## src/rtl/wave_ctrl_pkg.sv

```systemverilog
// Shared constants for the sine-ROM waveform sequencer: register map, CTRL bits, FSM states.
package wave_ctrl_pkg;
  localparam int unsigned DEFAULT_DIV = 64000;

  localparam logic [1:0] ADDR_CTRL     = 2'd0;
  localparam logic [1:0] ADDR_STEP_DIV = 2'd1;
  localparam logic [1:0] ADDR_BURST_N  = 2'd2;
  localparam logic [1:0] ADDR_PHASE    = 2'd3;

  localparam int CTRL_START   = 0;
  localparam int CTRL_STOP    = 1;
  localparam int CTRL_MODE    = 2;
  localparam int CTRL_WSEL_LO = 4;

  typedef enum logic [1:0] {
    ST_IDLE = 2'd0,
    ST_ARM  = 2'd1,
    ST_RUN  = 2'd2,
    ST_DONE = 2'd3
  } state_e;
endpackage

```

## src/rtl/wave_step_timer.sv

```systemverilog
// Step divider: counts clk cycles per ROM step and ticks on the last one.
// The programmed divider is only picked up on load or at a step boundary.
module wave_step_timer #(
  parameter int DIV_W = 32
) (
  input  logic             clk,
  input  logic             rst_n,
  input  logic             load_i,
  input  logic             run_i,
  input  logic [DIV_W-1:0] div_i,
  output logic             tick_o
);
  logic [DIV_W-1:0] cnt_q, cnt_d;
  logic [DIV_W-1:0] active_q, active_d;
  logic [DIV_W-1:0] div_eff;

  assign div_eff = (div_i == '0) ? DIV_W'(1) : div_i;
  assign tick_o  = run_i && (cnt_q == active_q - DIV_W'(1));

  always_comb begin
    cnt_d    = cnt_q;
    active_d = active_q;
    if (load_i) begin
      cnt_d    = '0;
      active_d = div_eff;
    end else if (!run_i) begin
      cnt_d = '0;
    end else if (tick_o) begin
      // shadowed divider takes effect only here, so a step in flight keeps its length
      cnt_d    = '0;
      active_d = div_eff;
    end else begin
      cnt_d = cnt_q + DIV_W'(1);
    end
  end

  always_ff @(posedge clk or negedge rst_n) begin
    if (!rst_n) begin
      cnt_q    <= '0;
      active_q <= DIV_W'(1);
    end else begin
      cnt_q    <= cnt_d;
      active_q <= active_d;
    end
  end
endmodule

```

## src/rtl/wave_seq_ctrl.sv

```systemverilog
// Waveform sequencer: host register file, run/burst FSM and ROM address counter.
// All strobes and status outputs are registered.
module wave_seq_ctrl #(
  parameter int unsigned DEFAULT_DIV = wave_ctrl_pkg::DEFAULT_DIV,
  parameter int          DIV_W       = 32,
  parameter int          BURST_W     = 16
) (
  input  logic        clk,
  input  logic        rst_n,
  input  logic        cmd_valid,
  output logic        cmd_ready,
  input  logic [1:0]  cmd_addr,
  input  logic [31:0] cmd_data,
  output logic [7:0]  rom_addr,
  output logic        step_pulse,
  output logic        sync_pulse,
  output logic [1:0]  wave_sel,
  output logic        busy,
  output logic        done_pulse
);
  import wave_ctrl_pkg::*;

  state_e             state_q;
  logic [DIV_W-1:0]   step_div_q;
  logic [BURST_W-1:0] burst_n_q, periods_q, periods_inc, burst_eff;
  logic [7:0]         phase_q, rom_addr_q, rom_addr_inc;
  logic               mode_q;
  logic [1:0]         wave_sel_q;
  logic               step_q, sync_q, done_q, busy_q;
  logic               wr, start_cmd, stop_cmd, tick;

  assign cmd_ready    = (state_q != ST_ARM);
  assign wr           = cmd_valid && cmd_ready;
  assign start_cmd    = wr && (cmd_addr == ADDR_CTRL) && cmd_data[CTRL_START];
  assign stop_cmd     = wr && (cmd_addr == ADDR_CTRL) && cmd_data[CTRL_STOP];
  assign burst_eff    = (burst_n_q == '0) ? BURST_W'(1) : burst_n_q;
  assign rom_addr_inc = rom_addr_q + 8'd1;
  assign periods_inc  = periods_q + BURST_W'(1);

  wave_step_timer #(.DIV_W(DIV_W)) u_step_timer (
    .clk    (clk),
    .rst_n  (rst_n),
    .load_i (state_q == ST_ARM),
    .run_i  (state_q == ST_RUN),
    .div_i  (step_div_q),
    .tick_o (tick)
  );

  always_ff @(posedge clk or negedge rst_n) begin
    if (!rst_n) begin
      state_q    <= ST_IDLE;
      step_div_q <= DIV_W'(DEFAULT_DIV);
      burst_n_q  <= BURST_W'(1);
      phase_q    <= '0;
      mode_q     <= 1'b0;
      wave_sel_q <= '0;
      rom_addr_q <= '0;
      periods_q  <= '0;
      step_q     <= 1'b0;
      sync_q     <= 1'b0;
      done_q     <= 1'b0;
      busy_q     <= 1'b0;
    end else begin
      step_q <= 1'b0;
      sync_q <= 1'b0;
      done_q <= 1'b0;

      if (wr) begin
        case (cmd_addr)
          ADDR_CTRL: begin
            mode_q     <= cmd_data[CTRL_MODE];
            wave_sel_q <= cmd_data[CTRL_WSEL_LO +: 2];
          end
          ADDR_STEP_DIV: step_div_q <= cmd_data[DIV_W-1:0];
          ADDR_BURST_N:  burst_n_q  <= cmd_data[BURST_W-1:0];
          default:       phase_q    <= cmd_data[7:0];
        endcase
      end

      case (state_q)
        ST_IDLE, ST_DONE: begin
          done_q <= (state_q == ST_DONE);
          if (start_cmd && !stop_cmd) begin
            state_q <= ST_ARM;
            busy_q  <= 1'b1;
          end else begin
            state_q <= ST_IDLE;
            busy_q  <= 1'b0;
          end
        end
        ST_ARM: begin
          rom_addr_q <= phase_q;
          periods_q  <= '0;
          state_q    <= ST_RUN;
          busy_q     <= 1'b1;
        end
        ST_RUN: begin
          // stop beats both a restart and a coincident step boundary
          if (stop_cmd) begin
            state_q <= ST_IDLE;
            busy_q  <= 1'b0;
          end else if (start_cmd) begin
            state_q <= ST_ARM;
          end else if (tick) begin
            rom_addr_q <= rom_addr_inc;
            step_q     <= 1'b1;
            if (rom_addr_inc == phase_q) begin
              sync_q    <= 1'b1;
              periods_q <= periods_inc;
              if (mode_q && (periods_inc >= burst_eff)) begin
                state_q <= ST_DONE;
                busy_q  <= 1'b0;
              end
            end
          end
        end
        default: begin
          state_q <= ST_IDLE;
          busy_q  <= 1'b0;
        end
      endcase
    end
  end

  assign rom_addr   = rom_addr_q;
  assign step_pulse = step_q;
  assign sync_pulse = sync_q;
  assign wave_sel   = wave_sel_q;
  assign busy       = busy_q;
  assign done_pulse = done_q;
endmodule

```

## config.mk

```make
export PLATFORM = ihp-sg13g2
export DESIGN_NAME = wave_seq_ctrl
export DESIGN_NICKNAME = d
export VERILOG_FILES = /design/src/rtl/wave_ctrl_pkg.sv /design/src/rtl/wave_step_timer.sv /design/src/rtl/wave_seq_ctrl.sv
export SDC_FILE = /design/constraint.sdc
export NUM_CORES = 1
export LEC_CHECK = 0
export BUFFER_PORTS_ARGS = -buffer_cell sg13g2_buf_1
export CAP_MARGIN = 5
export CORE_MARGIN = 20
export CORE_UTILIZATION = 40
export DETAILED_ROUTE_END_ITERATION = 10
export GPL_TIMING_DRIVEN = 0
export MAX_ROUTING_LAYER = Metal4
export PLACE_DENSITY = 0.65
export SYNTH_ARGS = -nofsm -noshare
export SYNTH_HDL_FRONTEND = slang
export SYNTH_SLANG_ARGS = --single-unit
```

## constraint.sdc

```tcl
create_clock -name clk -period 5.5 [get_ports clk]
set_input_delay 0.55 -clock clk [delete_from_list [all_inputs] [get_ports clk]]
set_output_delay 0.55 -clock clk [all_outputs]
set_load 0.05 [all_outputs]
```

==> results of run 1 <==
[worst register-to-register path, stage delays in order (launching register included)]
cell and delay, ps:
dfrbpq_1 170, buf_1 130, nor4_1 350, nand4_1 240, nor4_1 180, mux2_1 220
nor4_1 160, nand4_1 190, buf_2 160, nor4_2 410, buf_8 190, buf_1 220
a22oi_1 100, o21ai_1 60
[sequential cells by signal, indices dropped and copies added (netlist names)]
register,cells
sync_pulse,1
burst_n_q,16
busy,1
step_pulse,1
mode_q,1
u_step_timer.active_q,32
step_div_q,32
rom_addr,8
done_pulse,1
periods_q,16
state_q,2
wave_sel,2
u_step_timer.cnt_q,32
phase_q,8
[where the power goes]
| group | switching [mW] | total, mW | internal (mW) |
|---|---|---|---|
| combinational | 0.325 | 0.581 | 0.256 |
| sequential | 0.0994 | 1.84 | 1.74 |
| clock | 0.394 | 1.26 | 0.866 |
[cell families (layout without fill, tap and decap cells)]
group	after synthesis	in the layout	synth area share, %
XOR/XNOR	61	61	5.498
buffers and inverters	146	300	6.501
AND/OR/NAND/NOR	388	388	22.15
flip-flops	153	153	46.54
multiplexers	92	92	10.37
AO/OA/AOI/OAI	140	140	8.940
[cells in the mapped netlist, types with 16 or more instances]
master      n  area (um2)
nor2b_1    19       172.4
nor4_1     33       359.3
inv_1      54       293.9
mux2_1     92        1669
buf_1      73       529.8
nand3_1    26       235.9
nand2b_1   22       199.6
nor3_1     32       290.3
a221oi_1   16       232.2
xnor2_1    30       435.5
a22oi_1    26       282.1
a21oi_1    21       190.5
and2_1     18       163.3
xor2_1     31       450.0
nand2_1    63       457.2
dfrbpq_1  153        7495
nor2_1     96       696.7
o21ai_1    67       607.8
nand4_1    28       304.8
[worst min-delay path by stage]
stage,start,to,depth (start not counted)
2_1_floorplan,burst_n_q[0]$_DFFE_PN1P_,burst_n_q[0]$_DFFE_PN1P_,2
3_3_place_gp,step_div_q[15]$_DFFE_PN1P_,step_div_q[15]$_DFFE_PN1P_,2
3_5_place_dp,step_div_q[9]$_DFFE_PN1P_,step_div_q[9]$_DFFE_PN1P_,2
4_1_cts,burst_n_q[0]$_DFFE_PN1P_,burst_n_q[0]$_DFFE_PN1P_,2
5_1_grt,burst_n_q[0]$_DFFE_PN1P_,burst_n_q[0]$_DFFE_PN1P_,2
6_report,step_div_q[15]$_DFFE_PN1P_,step_div_q[15]$_DFFE_PN1P_,2
[layer usage]
metal	part of all wire [%]	vias up	wire length, um
Metal4	3.9	0	1270
Metal5	0	-	0
Metal2	54	3403	17290
Metal1	-	3831	-
Metal3	42	165	13720
[layout make-up]
cell class / instances / area (um2) / share of cell area [%]
multi-input combinational: 681 / 7562 / 41.19
inverter: 55 / 301.2 / 1.641
sequential: 153 / 7495 / 40.83
clock inverter: 7 / 38.10 / 0.2076
timing repair buffer: 98 / 711.2 / 3.874
clock buffer: 49 / 1504 / 8.193
buffer: 91 / 745.7 / 4.062
[per-stage QoR]
step | hold WS (ps) | power [mW] | util, % | instances | cell area, um2
final | 284.7 | 3.677 | 46.66 | 1134 | 18360
after global routing | 296.1 | 3.817 | 46.66 | 1134 | 18360
after CTS | 285.3 | 3.689 | 46.66 | 1134 | 18360
after detailed placement | 277.9 | 2.423 | 42.74 | 1078 | 16820
after global placement | 274.8 | 2.414 | 41.86 | 1030 | 16470
after floorplan | 262.5 | 2.250 | - | 980 | 16100
==> metrics.md, run 1 <==
| Metric | Value |
|---|---|
| Hold Fails Final Rpt | 0 |
| Share of cells above drive strength 1 | 6.702% |
| Clock Latency Late Sink | 380 ps |
| CP bufs+invs | 4 |
| Worst-Margin Slew | 629.2 ps |
| Synthesized flop and latch total | 153 |
| CP dominant cell by count | nor4_1 |
| Layout area overhead | 13.99% |
| Hold Path Class | register to register |
| Failing checks | max-fanout violations |
| Cts bufs inserted | 49 |
| CP Data Arrival Time | 3150 ps |
| Post-synthesis sequential area ratio | 46.54% |
| Slew headroom | 74.91% |
| Levels on crit path | 13 |
| Leakage | 1417 nW |
| # port buffers | 50 |
| Core area | 0.03934 mm2 |
| GP Congestion | 0.5951 |
| Yosys Warn Count | 1 |
| Setup ws final | 2579 ps |
| Deepest clock path buffer count | 3 |
| TritonRoute pass-1 iters | 5 |
| CP Class | register to register |
| Metal4 Use GR | 0.4278% |
| CP required | 5730 ps |
| Vias/cell | 6.525 |
| Syn Nets | 1017 |
| Post-CTS setup buffers | 0 |
| Worst clock skew | 9.422 ps |
| First-pass GRT wire length | 50410 um |
| Most common cell after layout, fill and taps aside | buf_1 |
| Power Dens Cells | 200.3 mW/mm2 |
| Post-CTS Hold Fix Bufs | 0 |
| Setup TNS | 0 ps |
| Worst path slowest cell | nor4_2 |
| Pre-CTS setup slack | 2607 ps |
| R2R depth | 13 |
| Grt peak-use layer | Metal2 |
| Clock Sinks | 153 |
| RSZ-0062 raised after global routing | no |
| Largest net degree at the start of global routing | 17 |
| Vias in the first global route | 7436 |
| Max capacitance violation total | 0 |
| Grt ovf | 0 |
| Final setup fails | 0 |
| Die W | 240.7 um |
| CP cell instances | buf_1 -> nor4_1 -> nand4_1 -> nor4_1 -> mux2_1 -> nor4_1 -> nand4_1 -> buf_2 -> nor4_2 -> buf_8 -> buf_1 -> a22oi_1 -> o21ai_1 |
| Largest delay share family, worst path | simple AND/OR/NAND/NOR gates |
| Setup crit end kind | register |
| # IOs | 52 |
| DIE HEIGHT | 240.7 um |
| Worst Setup SP | u_step_timer.active_q[19]$_DFFE_PN0P_ |
| Most used flip-flop cell after synthesis | dfrbpq_1 |
| DRC viols | 0 |
| Max Slew Vio Count | 0 |
| Largest stage delay on the critical path | 410 ps |
| Cell variety after synth | 34 |
| Status | complete, but fails checks |
| Synth Cell Area | 0.01610 mm2 |
| Die area | 0.05791 mm2 |
| Routed Antenna Nets | 0 |
| Avg Synthesized Cell Area | 16.43 um2 |
| Tmin final | 2921 ps |
| Fin crit share | 53.11% |
| Total Routing Usage GR | 10.26% |
| Fillers | 2299 |
| Root Buffer | buf_8 |
| DRT Wirelength | 32270 um |
| Layout Nets | 1166 |
| Reg-to-Reg Start | u_step_timer.active_q[19]$_DFFE_PN0P_ |
| # diodes | 0 |
| Reg-to-Reg End | periods_q[12]$_DFFE_PN0P_ |
| Critical Path Source Type | register |
| Starting density of the core | 40.93% |
| Metal3 global-route usage | 11.52% |
| Max VDD drop | 3.693 mV |
| FF-to-FF setup slack | 2580 ps |
| CTS resizes | 0 |
| Via Count | 7399 |
| CTS clk-pin slew, worst paths | 30 ps |
| Rows | 52 |
| Most frequent cells in the layout | buf_1 (171), dfrbpq_1 (153), nor2_1 (96), mux2_1 (92), o21ai_1 (67) |
| Wire length per cell | 28.46 um |
| Max-fanout violation count | 1 |
| TritonCTS clock tree | built |
| CP Capture Point | periods_q[12]$_DFFE_PN0P_ |
| Fraction of Metal2 tracks used by global routing | 18.48% |
| Max Clk Rate | 0.3423 GHz |
| # Taps | 0 |
| Post-DP HPWL | 24320 um |
| Syn Inst Count | 980 |
| Crit Path Max Fanout | 8 |
| H-tree depth | 5 |
| Drt initial violations | 413 |
| Initial antenna violation count | 0 |
Power figures use the tool's default switching activity.
==> inputs of run 2 (changes only) <==
--- a/config.mk
+++ b/config.mk
@@ -12,7 +12,7 @@
 export DETAILED_ROUTE_END_ITERATION = 10
 export GPL_TIMING_DRIVEN = 0
 export MAX_ROUTING_LAYER = Metal4
-export PLACE_DENSITY = 0.65
+export PLACE_DENSITY = 0.67
 export SYNTH_ARGS = -nofsm -noshare
 export SYNTH_HDL_FRONTEND = slang
 export SYNTH_SLANG_ARGS = --single-unit
==> constraint.sdc (replaced) <==
create_clock -name clk -period 2.36 [get_ports clk]
set_input_delay 0.236 -clock clk [delete_from_list [all_inputs] [get_ports clk]]
set_output_delay 0.236 -clock clk [all_outputs]
set_load 0.05 [all_outputs]
==> run 2 against run 1 <==
The flow finishes with violations (max-fanout violations, negative setup slack). First-iteration DRC count is 25% higher. Sequential share of layout area is 1.3 points lower. Power is 130% higher. Final area is 3.3% higher. Combinational power is 150% higher. Via count is 3.0% higher. Non-clock buffer count is 29 higher. Routed wire length is 1.8% higher. Die area stayed put. Clock power is 130% higher. Utilization is 1.5 points higher. Register-to-register slack worse by 2600 ps. Critical path type unchanged. Critical endpoint is now u_step_timer.active_q[5]$_DFFE_PN0P_. Highest routed layer unchanged.
==> metrics.md, run 2 (same netlist as run 1, synthesis figures left out) <==
| Metric | Value |
|---|---|
| Status | complete, but fails checks (unchanged) |
| Failing checks | max-fanout violations, negative setup slack (was max-fanout violations) |
| Fillers | 2251 (was 2299) |
| Vias/cell | 6.551 (was 6.525) |
| # IOs | 52 (unchanged) |
| Tmin final | 2368 ps (was 2921 ps) |
| Design Power | 8.628 mW (was 3.677 mW) |
| Crit Path Max Fanout | 8 (unchanged) |
| Starting density of the core | 40.93% (unchanged) |
| Hold_ws | 48.74 ps (was 284.7 ps) |
| Max Clk Rate | 0.4222 GHz (was 0.3423 GHz) |
| FF/Latch Area | 0.007499 mm2 (was 0.007495 mm2) |
| Routed Antenna Nets | 0 (unchanged) |
| First-pass GRT wire length | 50750 um (was 50410 um) |
| CP Class | register to register (unchanged) |
| Layout Nets | 1195 (was 1166) |
| # diodes | 0 (unchanged) |
| Finished Layout Cells | 1163 (was 1134) |
| FF-to-FF setup slack | -8 ps (was 2580 ps) |
| Clock Sinks | 153 (unchanged) |
| Total Routing Usage GR | 10.28% (was 10.26%) |
| CP dominant cell by count | nor4_2 (was nor4_1) |
| Most common cell after layout, fill and taps aside | buf_1 (unchanged) |
| Share of cells above drive strength 1 | 9.372% (was 6.702%) |
| Die W | 240.7 um (unchanged) |
| Power Dens Cells | 455.2 mW/mm2 (was 200.3 mW/mm2) |
| Core area | 0.03934 mm2 (unchanged) |
| Worst clock skew | 16.23 ps (was 9.422 ps) |
| Post-DP HPWL | 24240 um (was 24320 um) |
| Final setup fails | 13 (was 0) |
| Die area | 0.05791 mm2 (unchanged) |
| Hold Path Class | primary input to register (was register to register) |
| Dpl cells | 1077 (was 1078) |
| Worst-Margin Slew | 586.1 ps (was 629.2 ps) |
| Layout area overhead | 17.70% (was 13.99%) |
| Max VDD drop | 6.349 mV (was 3.693 mV) |
| Initial antenna violation count | 0 (unchanged) |
| CP bufs+invs | 5 (was 4) |
| Clock Latency Late Sink | 380 ps (about the same) |
| Deepest clock path buffer count | 3 (unchanged) |
| Largest delay share family, worst path | simple AND/OR/NAND/NOR gates (unchanged) |
| Worst path slowest cell | nand4_1 (was nor4_2) |
| Grt ovf | 0 (unchanged) |
| Wire length per cell | 28.25 um (was 28.46 um) |
| Worst Setup SP | u_step_timer.active_q[16]$_DFFE_PN0P_ (was u_step_timer.active_q[19]$_DFFE_PN0P_) |
| Rows | 52 (unchanged) |
| CTS clk-pin slew, worst paths | 30 ps (about the same) |
| # Taps | 0 (unchanged) |
| DIE HEIGHT | 240.7 um (unchanged) |
| Max-fanout violation count | 1 (unchanged) |
| Reg-to-Reg End | u_step_timer.active_q[5]$_DFFE_PN0P_ (was periods_q[12]$_DFFE_PN0P_) |
| GP Congestion | 0.6053 (was 0.5951) |
| Largest net degree at the start of global routing | 17 (unchanged) |
| Multi-input logic area | 0.007650 mm2 (was 0.007562 mm2) |
| Max Slew Vio Count | 0 (unchanged) |
| Hold Fails Final Rpt | 0 (unchanged) |
| TritonCTS clock tree | built (unchanged) |
| Largest regs | step_div_q x32, u_step_timer.active_q x32, u_step_timer.cnt_q x32 (unchanged) |
| R2R depth | 14 (was 13) |
| Setup crit end kind | register (unchanged) |
| DRT Wirelength | 32860 um (was 32270 um) |
| Leakage | 1392 nW (was 1417 nW) |
| Reg-to-Reg Start | u_step_timer.active_q[16]$_DFFE_PN0P_ (was u_step_timer.active_q[19]$_DFFE_PN0P_) |
| Pre-CTS setup slack | -584.4 ps (was 2607 ps) |
| TritonRoute pass-1 iters | 5 (unchanged) |
| Levels on crit path | 14 (was 13) |
| H-tree depth | 5 (unchanged) |
| Drt initial violations | 518 (was 413) |
| Vias in the first global route | 7485 (was 7436) |
| RSZ-0062 raised after global routing | yes (was no) |
| Critical Path Source Type | register (unchanged) |
| Fin crit share | 100.4% (was 53.11%) |
| Max capacitance violation total | 0 (unchanged) |
| DRC viols | 0 (unchanged) |
| Core Util, Final | 48.18% (was 46.66%) |
| Slew headroom | 76.62% (was 74.91%) |
| Largest stage delay on the critical path | 230 ps (was 410 ps) |
| Via Count | 7619 (was 7399) |
| Most frequent cells in the layout | buf_1 (179), dfrbpq_1 (151), nor2_1 (94), mux2_1 (92), o21ai_1 (67) (was buf_1 (171), dfrbpq_1 (153), nor2_1 (96), mux2_1 (92), o21ai_1 (67)) |
| # port buffers | 50 (unchanged) |
| Setup ws final | -8.427 ps (was 2579 ps) |
| CP required | 2610 ps (was 5730 ps) |
| CP Capture Point | u_step_timer.active_q[5]$_DFFE_PN0P_ (was periods_q[12]$_DFFE_PN0P_) |
| Root Buffer | buf_8 (unchanged) |
| Cts bufs inserted | 49 (unchanged) |
| CP Data Arrival Time | 2620 ps (was 3150 ps) |
| CP cell instances | buf_1 -> nor4_2 -> nand4_1 -> nor4_2 -> mux2_1 -> nor4_2 -> nand4_1 -> buf_4 -> nor4_2 -> nor2_2 -> buf_8 -> buf_2 -> buf_8 -> mux2_1 (was buf_1 -> nor4_1 -> nand4_1 -> nor4_1 -> mux2_1 -> nor4_1 -> nand4_1 -> buf_2 -> nor4_2 -> buf_8 -> buf_1 -> a22oi_1 -> o21ai_1) |
run 2: changes by cell type in the layout (fill, tap and decap cells not counted), moves of 4 or more:
cell | before | now
buf_1 | 171 | 179
nor4_1 | 33 | 27
nor4_2 | 5 | 11
buf_8 | 34 | 50
buf_4 | 7 | 11
run 2: metrics by stage:
step | cell area, um2 | TNS [ps]
detailed placement | 16810 | -25020
floorplan | 16100 | 0
CTS | 18630 | 0
finish | 18960 | -62.33
global placement | 16470 | -284830
global route | 18960 | -7986
run 2: cell type report:
class / count / share of cell area (%)
repair buffers: 127 / 5.839
clock inverters: 7 / 0.2010
multi-input cells: 681 / 40.36
inverters: 55 / 1.608
plain buffers: 91 / 4.499
flip-flops and latches: 153 / 39.56
clock buffers: 49 / 7.935
run 2: where the power goes:
group          switching (mW)  internal [mW]  total [mW]
Clock                   0.901           2.02        2.92
Sequential              0.233           4.05        4.28
Combinational           0.786          0.643        1.43
Total                    1.92           6.71        8.63
run 2: metal layers:
layer	share of wire (%)	track usage [%]	vias up	wire, um
Metal1	-	-	3889	-
Metal2	54	19.02	3533	17800
Metal3	42	11.20	197	13790
Metal4	3.8	0.3602	0	1260
Metal5	0	-	-	0
run 2: worst min-delay path by stage:
stage | from | end | slack, ps | depth (start not counted)
finish | cmd_data[27] | step_div_q[27]$_DFFE_PN0P_ | 50 | 2
floorplan | burst_n_q[0]$_DFFE_PN1P_ | burst_n_q[0]$_DFFE_PN1P_ | 260 | 2
global placement | step_div_q[15]$_DFFE_PN1P_ | step_div_q[15]$_DFFE_PN1P_ | 270 | 2
global route | cmd_data[29] | step_div_q[29]$_DFFE_PN0P_ | 9 | 2
detailed placement | step_div_q[9]$_DFFE_PN1P_ | step_div_q[9]$_DFFE_PN1P_ | 280 | 2
CTS | cmd_data[27] | step_div_q[27]$_DFFE_PN0P_ | 30 | 2
run 2: timing repair:
action,CTS,global route
setup endpoints to repair,89,84
gates cloned,0,0
hold buffers,0,0
setup buffers,13,17
resized for setup,26,32
pin swaps,10,16
==> inputs of run 3 (changes only) <==
--- a/config.mk
+++ b/config.mk
@@ -7,12 +7,12 @@
 export LEC_CHECK = 0
 export BUFFER_PORTS_ARGS = -buffer_cell sg13g2_buf_1
 export CAP_MARGIN = 5
-export CORE_MARGIN = 20
+export CORE_MARGIN = 22
 export CORE_UTILIZATION = 40
 export DETAILED_ROUTE_END_ITERATION = 10
 export GPL_TIMING_DRIVEN = 0
 export MAX_ROUTING_LAYER = Metal4
-export PLACE_DENSITY = 0.67
+export PLACE_DENSITY = 0.65
 export SYNTH_ARGS = -nofsm -noshare
 export SYNTH_HDL_FRONTEND = slang
 export SYNTH_SLANG_ARGS = --single-unit
==> constraint.sdc (replaced) <==
create_clock -name clk -period 2.18 [get_ports clk]
set_input_delay 0.218 -clock clk [delete_from_list [all_inputs] [get_ports clk]]
set_output_delay 0.218 -clock clk [all_outputs]
set_load 0.05 [all_outputs]
==> run 3 against run 2 <==
The run still ends with max-fanout violations, negative setup slack unresolved. First-iteration DRC count is 24% lower. Register-to-register slack worse by 140 ps. Via count is 0.46% lower. Sequential share of layout area is 0.98 points lower. Maximum frequency is 1.7% higher. Critical path type unchanged. Highest routed layer unchanged.
==> metrics.md, run 3 (same netlist as run 1, synthesis figures left out) <==
| Metric | Value |
|---|---|
| Most frequent cells in the layout | buf_1 (181), dfrbpq_1 (147), mux2_1 (92), o21ai_1 (67), nor2_1 (63) (was buf_1 (179), dfrbpq_1 (151), nor2_1 (94), mux2_1 (92), o21ai_1 (67)) |
| Clock Sinks | 153 (unchanged) |
| DR WL Metal4 | 1002 um (was 1260 um) |
| Core Util, Final | 49.46% (was 48.18%) |
| GP Congestion | 0.5950 (was 0.6053) |
| FF-to-FF setup slack | -150 ps (was -8 ps) |
| Final setup fails | 89 (was 13) |
| # port buffers | 50 (unchanged) |
| Initial antenna violation count | 0 (unchanged) |
| Dpl cells | 1077 (unchanged) |
| Via Count | 7584 (was 7619) |
| Die W | 244.7 um (was 240.7 um) |
| Core area | 0.03934 mm2 (unchanged) |
| Die area | 0.05985 mm2 (was 0.05791 mm2) |
| Failing checks | max-fanout violations, negative setup slack (unchanged) |
| Metal2 wire length | 17920 um (was 17800 um) |
| CTS clk-pin slew, worst paths | 20 ps (was 30 ps) |
| Design Power | 9.431 mW (was 8.628 mW) |
| Tmin final | 2329 ps (was 2368 ps) |
| Most common cell after layout, fill and taps aside | buf_1 (unchanged) |
| Min-Delay Path Depth | 2 (unchanged) |
| Rows | 52 (unchanged) |
| Vias in the first global route | 7651 (was 7485) |
| Metal3 WL | 14230 um (was 13790 um) |
| Final Cell Area | 0.01946 mm2 (was 0.01896 mm2) |
| # Taps | 0 (unchanged) |
| Setup crit end kind | register (unchanged) |
| # IOs | 52 (unchanged) |
| DRC viols | 0 (unchanged) |
| Worst clock skew | 8.628 ps (was 16.23 ps) |
| Critical Path Source Type | register (unchanged) |
| Drt initial violations | 395 (was 518) |
| Share of cells above drive strength 1 | 13.00% (was 9.372%) |
| Largest net degree at the start of global routing | 17 (unchanged) |
| Max-fanout violation count | 1 (unchanged) |
| R2R depth | 16 (was 14) |
| TritonCTS clock tree | built (unchanged) |
| Max capacitance violation total | 0 (unchanged) |
| Leakage | 1377 nW (was 1392 nW) |
| Max Clk Rate | 0.4294 GHz (was 0.4222 GHz) |
| Grt ovf | 0 (unchanged) |
| Root Buffer | buf_8 (unchanged) |
| RSZ-0062 raised after global routing | yes (unchanged) |
| Wire length per cell | 28.36 um (was 28.25 um) |
| # diodes | 0 (unchanged) |
| Setup TNS | -9357 ps (was -62.33 ps) |
| Deepest clock path buffer count | 3 (unchanged) |
| Hold endpoint | step_div_q[14]$_DFFE_PN1P_ (was step_div_q[27]$_DFFE_PN0P_) |
| H-tree depth | 5 (unchanged) |
| Highest Signal Layer | Metal4 (unchanged) |
| Hold Path Class | primary input to register (unchanged) |
| Power Dens Cells | 484.7 mW/mm2 (was 455.2 mW/mm2) |
| Starting density of the core | 40.93% (unchanged) |
| Post-CTS Hold Fix Bufs | 0 (unchanged) |
| Largest regs | step_div_q x32, u_step_timer.active_q x32, u_step_timer.cnt_q x32 (unchanged) |
| Layout Nets | 1201 (was 1195) |
| Max VDD drop | 12.09 mV (was 6.349 mV) |
| CP Data Arrival Time | 2580 ps (was 2620 ps) |
| First-pass GRT wire length | 51490 um (was 50750 um) |
| CP Class | register to register (unchanged) |
| CP required | 2430 ps (was 2610 ps) |
| Reg-to-Reg Start | u_step_timer.active_q[5]$_DFFE_PN0P_ (was u_step_timer.active_q[16]$_DFFE_PN0P_) |
| Total Routing Usage GR | 10.32% (was 10.28%) |
| Status | complete, but fails checks (unchanged) |
| Reg-to-Reg End | u_step_timer.active_q[24]$_DFFE_PN0P_ (was u_step_timer.active_q[5]$_DFFE_PN0P_) |
| DIE HEIGHT | 244.7 um (was 240.7 um) |
| Cts bufs inserted | 49 (unchanged) |
| Worst Min Path Start | cmd_data[14] (was cmd_data[27]) |
| Setup ws final | -148.7 ps (was -8.427 ps) |
| Slew headroom | 76.30% (was 76.62%) |
| TritonRoute pass-1 iters | 5 (unchanged) |
| Worst-Margin Slew | 594.1 ps (was 586.1 ps) |
| DRT Wirelength | 33150 um (was 32860 um) |
| Post-DP HPWL | 24040 um (was 24240 um) |
| Placed Area | 0.01681 mm2 (unchanged) |
| Routed Antenna Nets | 0 (unchanged) |
| Vias/cell | 6.488 (was 6.551) |
| Clock Latency Late Sink | 370 ps (was 380 ps) |
| Layout area overhead | 20.82% (was 17.70%) |
| Finished Layout Cells | 1169 (was 1163) |
| Hold Fails Final Rpt | 0 (unchanged) |
| Max Slew Vio Count | 0 (unchanged) |
| Fin crit share | 106.8% (was 100.4%) |
| Crit Path Max Fanout | 8 (unchanged) |
-- run 3: changes by cell type in the layout (fill, tap and decap cells not counted), moves of 2 or more --
cell	change
buf_1	+2
buf_16	+8
buf_2	-3
buf_4	-3
buf_8	+2
dfrbpq_1	-4
dfrbpq_2	+4
nor2_1	-31
nor2_2	+31
-- run 3: report_power, final --
part	internal (mW)	total, mW	switching [mW]
combinational	0.745	1.58	0.838
clock	2.18	3.18	0.992
sequential	4.39	4.67	0.284
-- run 3: cell type report --
| class | instances | area, um2 |
|---|---|---|
| Fill cell | 2206 | 19890 |
| Multi-Input combinational cell | 681 | 7784 |
| Sequential cell | 153 | 7506 |
| Clock buffer | 49 | 1504 |
| Timing Repair Buffer | 139 | 1422 |
| Buffer | 85 | 890.9 |
| Inverter | 55 | 312.1 |
| Clock inverter | 7 | 38.10 |
-- run 3: worst max path at each step --
stage	from	to	slack (ps)
4_1_cts	u_step_timer.active_q[11]$_DFFE_PN0P_	u_step_timer.active_q[25]$_DFFE_PN0P_	-70
5_1_grt	u_step_timer.active_q[5]$_DFFE_PN0P_	u_step_timer.active_q[22]$_DFFE_PN0P_	-270
2_1_floorplan	u_step_timer.active_q[9]$_DFFE_PN0P_	periods_q[15]$_DFFE_PN0P_	30
3_3_place_gp	rst_n	u_step_timer.active_q[27]$_DFFE_PN0P_	-1950
6_report	u_step_timer.active_q[5]$_DFFE_PN0P_	u_step_timer.active_q[24]$_DFFE_PN0P_	-150
3_5_place_dp	u_step_timer.active_q[9]$_DFFE_PN0P_	periods_q[14]$_DFFE_PN0P_	-700
-- run 3: critical path: stages, from the launching register on --
cell	delay, ps
dfrbpq_2	180
buf_8	80
nor4_2	170
nand3_1	120
buf_4	110
nor4_2	150
buf_2	120
mux2_1	170
nor4_2	170
nand4_1	210
buf_4	150
nor4_2	100
nor2_2	70
buf_8	100
buf_8	90
buf_8	80
mux2_1	130
-- run 3: metrics by stage --
| step | setup WS [ps] | hold WS, ps |
|---|---|---|
| finish | -148.7 | 29.65 |
| global route | -268.8 | 4.860 |
| CTS | -69.55 | 3.067 |
| detailed placement | -702.6 | 277.2 |
| global placement | -1954 | 273.2 |
| floorplan | 31.74 | 262.5 |
-- run 3: routing by layer --
| metal | global-route usage, % | vias to the layer above |
|---|---|---|
| Metal5 | - | - |
| Metal4 | 0.05904 | 0 |
| Metal3 | 11.69 | 179 |
| Metal2 | 18.81 | 3507 |
| Metal1 | - | 3898 |
-- run 3: timing repair --
| item | in CTS | in global routing |
|---|---|---|
| setup buffers | 27 | 16 |
| pin swaps | 45 | 21 |
| cloned | 0 | 0 |
| gates resized for setup | 95 | 25 |
| endpoints found under the setup margin | 92 | 92 |
